===== src/rtl/code_qualify_decoder.sv =====
// Debounce/qualify stage behind the 8-to-3 coder: accepts a code after STABLE_CYCLES matching samples
// and delivers it as a one-hot byte on valid/ready. Optional glitch counter: define GLITCH_CNT_EN.
module code_qualify_decoder #(
    parameter int unsigned STABLE_CYCLES = 4,
    parameter int unsigned EVT_W         = 8
) (
    input  logic             clk,
    input  logic             rst_n,
    input  logic             y1,
    input  logic             y2,
    input  logic             y3,
    input  logic             in_valid,
    output logic [7:0]       z,
    output logic             z_valid,
    input  logic             z_ready,
    output logic [EVT_W-1:0] evt_count
`ifdef GLITCH_CNT_EN
    ,
    output logic [EVT_W-1:0] glitch_count
`endif
);

    typedef enum logic [1:0] {
        IDLE,
        QUALIFY,
        HOLD,
        RELEASE
    } state_t;

    localparam bit ACCEPT_NOW = (STABLE_CYCLES == 1);

    state_t           state, state_n;
    logic [2:0]       code;
    logic [2:0]       cand, cand_n;
    logic [3:0]       cnt, cnt_n;
    logic [4:0]       cnt_inc;
    logic [7:0]       z_n;
    logic             z_valid_n;
    logic [EVT_W-1:0] evt_n;

    function automatic logic [7:0] onehot(input logic [2:0] c);
        onehot = 8'(1) << c;
    endfunction

    assign code    = {y3, y2, y1};
    assign cnt_inc = {1'b0, cnt} + 5'd1;

    always_ff @(posedge clk) begin
        if (!rst_n) begin
            state     <= IDLE;
            cand      <= '0;
            cnt       <= '0;
            z         <= '0;
            z_valid   <= 1'b0;
            evt_count <= '0;
        end else begin
            state     <= state_n;
            cand      <= cand_n;
            cnt       <= cnt_n;
            z         <= z_n;
            z_valid   <= z_valid_n;
            evt_count <= evt_n;
        end
    end

    always_comb begin
        state_n   = state;
        cand_n    = cand;
        cnt_n     = cnt;
        z_n       = z;
        z_valid_n = z_valid;
        evt_n     = evt_count;
        case (state)
            IDLE: begin
                if (in_valid) begin
                    cand_n = code;
                    cnt_n  = 4'd1;
                    if (ACCEPT_NOW) begin
                        z_n       = onehot(code);
                        z_valid_n = 1'b1;
                        state_n   = HOLD;
                    end else begin
                        state_n = QUALIFY;
                    end
                end
            end
            QUALIFY: begin
                if (!in_valid) begin
                    state_n = IDLE;
                end else if (code != cand) begin
                    cand_n = code;
                    cnt_n  = 4'd1;
                end else begin
                    cnt_n = cnt_inc[3:0];
                    if (cnt_inc >= 5'(STABLE_CYCLES)) begin
                        z_n       = onehot(cand);
                        z_valid_n = 1'b1;
                        state_n   = HOLD;
                    end
                end
            end
            HOLD: begin
                if (z_valid && z_ready) begin
                    z_n       = '0;
                    z_valid_n = 1'b0;
                    evt_n     = evt_count + EVT_W'(1);
                    state_n   = RELEASE;
                end
            end
            RELEASE: begin
                if (!in_valid) begin
                    state_n = IDLE;
                end else if (code != cand) begin
                    cand_n = code;
                    cnt_n  = 4'd1;
                    // A single required sample is already satisfied by this edge, as from IDLE.
                    if (ACCEPT_NOW) begin
                        z_n       = onehot(code);
                        z_valid_n = 1'b1;
                        state_n   = HOLD;
                    end else begin
                        state_n = QUALIFY;
                    end
                end
            end
            default: state_n = IDLE;
        endcase
    end

`ifdef GLITCH_CNT_EN
    logic glitch;

    assign glitch = (state == QUALIFY) && (!in_valid || (code != cand));

    always_ff @(posedge clk) begin
        if (!rst_n) begin
            glitch_count <= '0;
        end else if (glitch && (glitch_count != '1)) begin
            glitch_count <= glitch_count + EVT_W'(1);
        end
    end
`endif

endmodule


===== config.mk =====
export PLATFORM = asap7
export DESIGN_NAME = code_qualify_decoder
export DESIGN_NICKNAME = d
export VERILOG_FILES = /design/src/rtl/code_qualify_decoder.sv
export SDC_FILE = /design/constraint.sdc
export NUM_CORES = 1
export LEC_CHECK = 0
export BUFFER_PORTS_ARGS = -buffer_cell BUFx2_ASAP7_75t_R
export CAP_MARGIN = 20
export CORE_MARGIN = 1
export CORE_UTILIZATION = 53
export CORNER = TC
export CTS_BUF_LIST = BUFx4_ASAP7_75t_R
export CTS_CLUSTER_SIZE = 28
export DETAILED_ROUTE_END_ITERATION = 12
export PLACE_DENSITY = 0.79
export SETUP_SLACK_MARGIN = 50.0
export SLEW_MARGIN = 10
export SYNTH_ARGS = -nofsm -noshare
export SYNTH_HDL_FRONTEND = slang
export SYNTH_SLANG_ARGS = --single-unit
export TNS_END_PERCENT = 10

===== constraint.sdc =====
# times in ps, capacitances in fF
create_clock -name clk -period 280 [get_ports clk]
set_clock_uncertainty 10 [all_clocks]
set_input_delay 84 -clock clk [delete_from_list [all_inputs] [get_ports clk]]
set_output_delay 84 -clock clk [all_outputs]
set_load 10 [all_outputs]

# After elaboration in Yosys (flattened, before gate mapping)

Cells that the tools add are included.

Output and inout bits: 17
Register bits: 26
Word-level logic and storage cells: 65

Eq/ne operators: 16
Add/subtract/negate cells: 2
Shift operators: 1
Order comparisons: 1
Reduce and logical (&&, ||, !) cells: 11
Multiplexer cells: 28

Operators by type and width:

| cell                  | number |
|---|---|
| $mux W8               | 4 |
| $mux W4               | 5 |
| $pmux W8 S2           | 1 |
| $reduce_and A5 Y1     | 3 |
| $mux W2               | 7 |
| $ne A2 B2 Y1 const B  | 7 |
| $pmux W4 S3           | 1 |
| $mux W3               | 3 |
| $ne A3 B3 Y1 const B  | 3 |
| $add A8 B1 Y8 const B | 1 |
| $pmux W2 S4           | 1 |
| $shl A1 B3 Y8 const A | 1 |
| $pmux W3 S2           | 1 |
| $add A4 B1 Y5 const B | 1 |
| $ge A5 B3 Y1 const B  | 1 |
| $eq A2 B2 Y1 const B  | 2 |
| $mux W1               | 4 |
| $ne A2 B1 Y1 const B  | 2 |
| $reduce_and A4 Y1     | 1 |
| $reduce_bool A2 Y1    | 2 |
| $ne A3 B3 Y1          | 1 |
| $reduce_bool A3 Y1    | 1 |
| $eq A2 B1 Y1 const B  | 1 |
| $logic_not A2 Y1      | 1 |
| 4 further kinds       | 4 |

# Logic depth before layout (Yosys ltp)

Gate-level depths: netlist (run 1).

Depth in word-level cells: 6
Depth in mapped cells: 6
Gate-level depth less buffers: 4

# Worst setup path before layout (run 1)

OpenSTA, ideal clock, no wires.

Kind: in2reg
Start: input port y2
End: register z_valid
Setup slack: -25.7 ps
Stages: 5
Data required time: 249.5 ps
Data arrival time: 275.2 ps
Path through: XNOR2x2 -> OR5x1 -> BUFx6f -> OAI21x1 -> OA211x2

Word-level cells in the longest chain between the ends: 3

Ends and longest elaborated chain:

| what                               | line | text |
|---|---|---|
| from (decl)                        | 10   | `input logic y2,` |
| $ne A3 B3 Y1                       | 90   | `end else if (code != cand) begin` |
| $ne A2 B2 Y1 (no source line)      | -    |  |
| $reduce_and A5 Y1 (no source line) | -    |  |
| to (signal assigned)               | 61   | `z_valid <= z_valid_n;` |
| to (decl)                          | 14   | `output logic z_valid,` |

No other way between the ends.
A chain may end at the register's enable or synchronous reset.

# Final worst setup path (run 1)

Start: register evt_count[5]
End: output port evt_count[5]

RTL lines:

| what                   | line | text |
|---|---|---|
| from (decl)            | 16   | `output logic [EVT_W-1:0] evt_count` |
| from (signal assigned) | 62   | `evt_count <= evt_n;` |

No word-level cell between the ends.

==> results.json, run 1 <==
{
  "fin_crit_sh_pct": 91.0,
  "grt_setup_unrepaired": "yes",
  "grtUsageTotal_pct": 7.75,
  "syn_inst": 165,
  "min_path_cells": 2,
  "synth-adder-area-share_pct": 0,
  "clock-sinks": 26,
  "drc": 0,
  "hp-class": "in -> reg",
  "dr.max_layer_used": "M5",
  "final_util_pct": 68.7,
  "fill_cells": 205,
  "drt_iter0_markers": 45,
  "grt_max_degree": 28,
  "synth.avg_cell_area_um2": 0.127,
  "gp_congestion": 0.475,
  "synth_ff_type": "DFFHQNx1",
  "worst_slew_pin_slew_ps": 64.2,
  "slowest_stage": "DFFHQNx1",
  "yosysSeqAreaShare_pct": 36.1,
  "wl_m2_um": 154,
  "start_util_pct": 54.0,
  "wl_per_cell_um": 1.61,
  "final-instance-count-excl-fill": 256,
  "finalMaxSlewViolations": 0,
  "synthSimpleGateAreaFrac_pct": 26.0,
  "die_y_um": 8.30,
  "holdBufCountCts": 0,
  "crit_path_start_kind": "flip-flop",
  "reg2reg_depth": 6,
  "synthTopCellsByArea": "DFFHQNx1 36%, OAI21x1 6.7%, INVx1 6.0%",
  "die-area_um2": 68.8,
  "async_reset_ff_share_pct": 0,
  "power_frac_comb_pct": 15.3,
  "ys_ff_latch": 26,
  "run_status": "finished clean",
  "cts_root_buf": "BUFx4",
  "htree_levels": 1,
  "crit_fanout": 3,
  "power.density_nw_per_um2": 7180,
  "fin_crit_ps": 255,
  "cp.arrival_ps": 161,
  "numCtsBuffers": 3,
  "path_cells": "INVx1, BUFx6f",
  "synth_top_cell_by_area": "DFFHQNx1",
  "synth_nets": 172,
  "grt_remaining_overflow": 0,
  "layout_setup_ws_ps": 25.2,
  "setup_viol": 0,
  "wl_m3_um": 205,
  "max_freq_mhz": 3920,
  "tns_ps": 0,
  "synth_cell_types": 27,
  "slew_headroom_pct": 79.9,
  "clkPwrFrac_pct": 26.2,
  "grt_pass1_wl_um": 694,
  "drive_above_1_share_pct": 40.5,
  "dp_hpwl_um": 296,
  "portBuffers": 23,
  "finalNetCount": 219,
  "seqPwrFrac_pct": 58.6,
  "path_buf_inv": 2,
  "critical_path_depth": 2,
  "reg2reg_slack_ps": 28,
  "p_sw_share_pct": 24.8,
  "core_um2": 38.9,
  "io-pin-count": 24,
  "power.internal_uw": 144,
  "synth_comb_area_leader": "simple AND/OR/NAND/NOR gates",
  "rows": 23,
  "yosys_warnings": 1,
  "diodes": 0,
  "postRouteAntennaNets": 0,
  "mostFrequentLayoutCells": "32 x BUFx3, 26 x INVx1, 26 x DFFHQNx1, 12 x OAI21x1, 11 x NAND2x1",
  "switchingPower_uw": 47.5,
  "peakVddDrop_mv": 2.76,
  "worstSetupPathType": "reg -> out",
  "place_ws_ps": -29.0,
  "synth_top_area_share_pct": 36.1,
  "layout_commonest_cell": "BUFx3",
  "max_stage_delay_ps": 60,
  "synth_xor_area_share_pct": 6.18,
  "leakage_uw": 0.0275,
  "drv_cap": 0,
  "finalHoldViolations": 0,
  "die_x_um": 8.30,
  "cp-end-kind": "output port",
  "path_clk_slew_ps": 25,
  "cp_top_family": "flip-flops",
  "m4_length_um": 37,
  "cts_tree": "built",
  "via_per_inst": 6.57,
  "synth_compound_area_share_pct": 23.3,
  "holdWs_ps": 55.0,
  "finalWirelength_um": 411,
  "dp.cells": 241,
  "area_growth_pct": 27.1,
  "grt_pass1_vias": 1588,
  "clk_latency_ps": 53,
  "drtPass1Iterations": 2,
  "syn_area_um2": 21.0,
  "vias": 1682,
  "cts.path.max_buffers": 2,
  "worstPathRequired_ps": 186
}
## sequential cells by signal, indices dropped and copies added, names as in the netlist
register,count
state,2
z,8
cnt,4
evt_count,8
cand,3
z_valid,1
## timing repair
item,4_1_cts,5_1_grt
setup buffers,7,4
gates cloned,1,0
pin swaps,1,2
setup endpoints to repair,35,39
resized for setup,29,3
## worst paths after layout
path                                      to    startpoint
worst min register to register          z[4]          z[4]
worst max-delay path            evt_count[5]  evt_count[5]
worst min-delay path                 cand[1]            y2
worst max register to register        cnt[0]       cand[1]
## synthesized netlist by cell type (all sizes together) (4+ instances only)
library cell,instances
OR5,10
AND3,8
INV,30
OA21,4
XNOR2,5
OA31,4
OAI21,12
AND2,5
NAND2,11
BUF,5
OR3,7
AND4,4
DFFHQN,26
AO21,8
OA211,9
## logic make-up (layout without fill, tap and decap cells)
group,count (synthesis),after routing
flops,26,26
simple gates,56,57
xor+xnor,8,8
buf+inv,35,79
compound gates,40,40
## power groups by stage
stage	combinational [uW]	clock [uW]	sequential [uW]
after global placement	27.0	0	117
after global routing	30.4	54.4	112
final	29.3	50.2	112
after floorplan	18.4	0	118
after detailed placement	27.3	0	117
after CTS	28.0	51.2	112
## layer usage
layer	GRT usage, %	vias to the layer above
M4	1.83	16
M3	16.4	107
M1	-	680
M5	2.56	0
M6	0	0
M2	16.7	879
M7	0	-
## per-stage QoR
| stage | power (uW) | instance area, um^2 |
|---|---|---|
| floorplan | 137 | 21.0 |
| global placement | 144 | 24.7 |
| detailed placement | 144 | 24.7 |
| CTS | 191 | 26.3 |
| global route | 197 | 26.7 |
| finish | 192 | 26.7 |
## cell type report
type	instances	area [um^2]	area share, %
Clock buffer	3	0.306	1.15
Multi-Input combinational cell	105	11.8	44.2
Tap cell	46	1.34	5.02
Sequential cell	26	7.58	28.4
Timing Repair Buffer	46	4.32	16.2
Inverter	30	1.37	5.13
Power figures use the tool's default switching activity.
==> inputs of run 2 (changes only) <==
CORE_UTILIZATION = 55   (was 53)
clock period = 290 ps   (was 280 ps; I/O delays follow)
==> run 2 against run 1 <==
- sequential share of layout area down 0.89 points
- final cell count increased by 0.78%
- register-to-register slack gained 11 ps
- highest routed layer unchanged
==> results.json, run 2 (synthesis gave the netlist of run 1 again) <==
{
  "path_clk_slew_ps": 28,
  "clk_latency_ps": 55,
  "gp_congestion": 0.467,
  "grt_setup_unrepaired": "yes",
  "dp.cells": 239,
  "final-instance-count-excl-fill": 258,
  "area_growth_pct": 31.2,
  "power.density_nw_per_um2": 6840,
  "drc": 0,
  "holdBufCountCts": 0,
  "io-pin-count": 24,
  "reg2reg_depth": 4,
  "mostFrequentLayoutCells": "31 x BUFx3, 26 x DFFHQNx1, 23 x INVx1, 12 x OAI21x1, 11 x NAND2x1",
  "timing.rr.end": "z[2]",
  "reg_top3": "evt_count x8, z x8, cnt x4",
  "worst_slew_pin_slew_ps": 66.3,
  "layout_setup_ws_ps": 34.5,
  "die_y_um": 8.18,
  "die_x_um": 8.18,
  "max_freq_mhz": 3910,
  "hp-class": "in -> reg",
  "portBuffers": 23,
  "grt_pass1_vias": 1537,
  "rows": 22,
  "reg2reg_slack_ps": 39,
  "fin_crit_ps": 256,
  "min_path_cells": 2,
  "finalWirelength_um": 402,
  "cts.path.max_buffers": 2,
  "clock-sinks": 26,
  "finalMaxSlewViolations": 0,
  "grt_remaining_overflow": 0,
  "vias": 1657,
  "via_per_inst": 6.42,
  "drtPass1Iterations": 2,
  "crit_fanout": 2,
  "drive_above_1_share_pct": 43.9,
  "wl_per_cell_um": 1.56,
  "layout_commonest_cell": "BUFx3",
  "drt_iter0_markers": 42,
  "cts_root_buf": "BUFx4",
  "cp-end-kind": "output port",
  "postRouteAntennaNets": 0,
  "slew_headroom_pct": 79.3,
  "finalHoldViolations": 0,
  "setup_viol": 0,
  "start_util_pct": 58.0,
  "rr_startpoint": "cand[0]",
  "grtUsageTotal_pct": 7.77,
  "worstSetupPathType": "reg -> out",
  "diodes": 0,
  "htree_levels": 1,
  "cp.arrival_ps": 159,
  "fin_crit_sh_pct": 88.1,
  "finalNetCount": 222,
  "drv_cap": 0,
  "hold_end": "cand[2]",
  "core_um2": 36.2,
  "grt_pass1_wl_um": 678,
  "leakage_uw": 0.0296,
  "place_ws_ps": -18.9,
  "die-area_um2": 66.9,
  "worstPathRequired_ps": 193,
  "crit_path_start_kind": "flip-flop",
  "cts_tree": "built",
  "worstHoldStart": "y3",
  "grt_max_degree": 28,
  "peakVddDrop_mv": 2.52,
  "run_status": "finished clean",
  "dp_hpwl_um": 294,
  "numCtsBuffers": 3
}
[run 2: cell count changes in the layout (fill, tap and decap cells not counted), sizes merged]
cell and change:
BUF +3, INV +1
[run 2: worst max path at each step]
stage / from / endpoint / slack [ps] / cells past startpoint
floorplan: y2 / z_valid / -18 / 5
global placement: y2 / z[4] / -15 / 5
detailed placement: y2 / z[4] / -19 / 5
CTS: evt_count[7] / evt_count[7] / 35 / 2
global route: evt_count[3] / evt_count[3] / 30 / 2
finish: evt_count[3] / evt_count[3] / 34 / 2
[run 2: critical path, cell delays in order (launching register included)]
cell and delay (ps):
DFFHQNx1 58, INVx1 20, BUFx6f 26
[run 2: stage by stage]
| step | hold slack (ps) | TNS, ps | util (%) | total power (uW) | area, um^2 |
|---|---|---|---|---|---|
| 3_3_place_gp | 59.0 | -139 | 68.0 | 139 | 24.6 |
| 3_5_place_dp | 59.6 | -161 | 68.0 | 139 | 24.6 |
| 4_1_cts | 57.8 | 0 | 73.9 | 188 | 26.8 |
| 5_1_grt | 56.7 | 0 | 76.1 | 194 | 27.6 |
| 2_1_floorplan | 61.0 | -18.3 | - | 132 | 21.0 |
| 6_report | 57.8 | 0 | 76.1 | 189 | 27.6 |
[run 2: what timing repair did]
item	4_1_cts	5_1_grt
resized for setup	38	8
endpoints found under the setup margin	32	36
pin swaps	1	2
endpoints found under the hold margin	0	0
gates cloned	1	0
setup buffers	10	4
[run 2: power by group]
group	switching [uW]	internal (uW)
Combinational	14.6	13.0
Sequential	1.84	107
Clock	32.3	19.8
[run 2: final cells by class]
| class | instances | area [um^2] |
|---|---|---|
| repair buffers | 49 | 4.84 |
| clock inverters | 1 | 0.0583 |
| flip-flops and latches | 26 | 7.58 |
| inverters | 30 | 1.41 |
| clock buffers | 3 | 0.306 |
| well taps | 44 | 1.28 |
| multi-input cells | 105 | 12.1 |
| fillers | 180 | 8.68 |
[run 2: metal layers]
metal | GRT usage (%) | vias up | routed length (um)
M1 | - | 686 | -
M2 | 16.9 | 852 | 145
M3 | 15.8 | 103 | 201
M4 | 2.17 | 16 | 42
M5 | 2.99 | 0 | 13
M6 | 0 | 0 | 0
M7 | 0 | - | 0
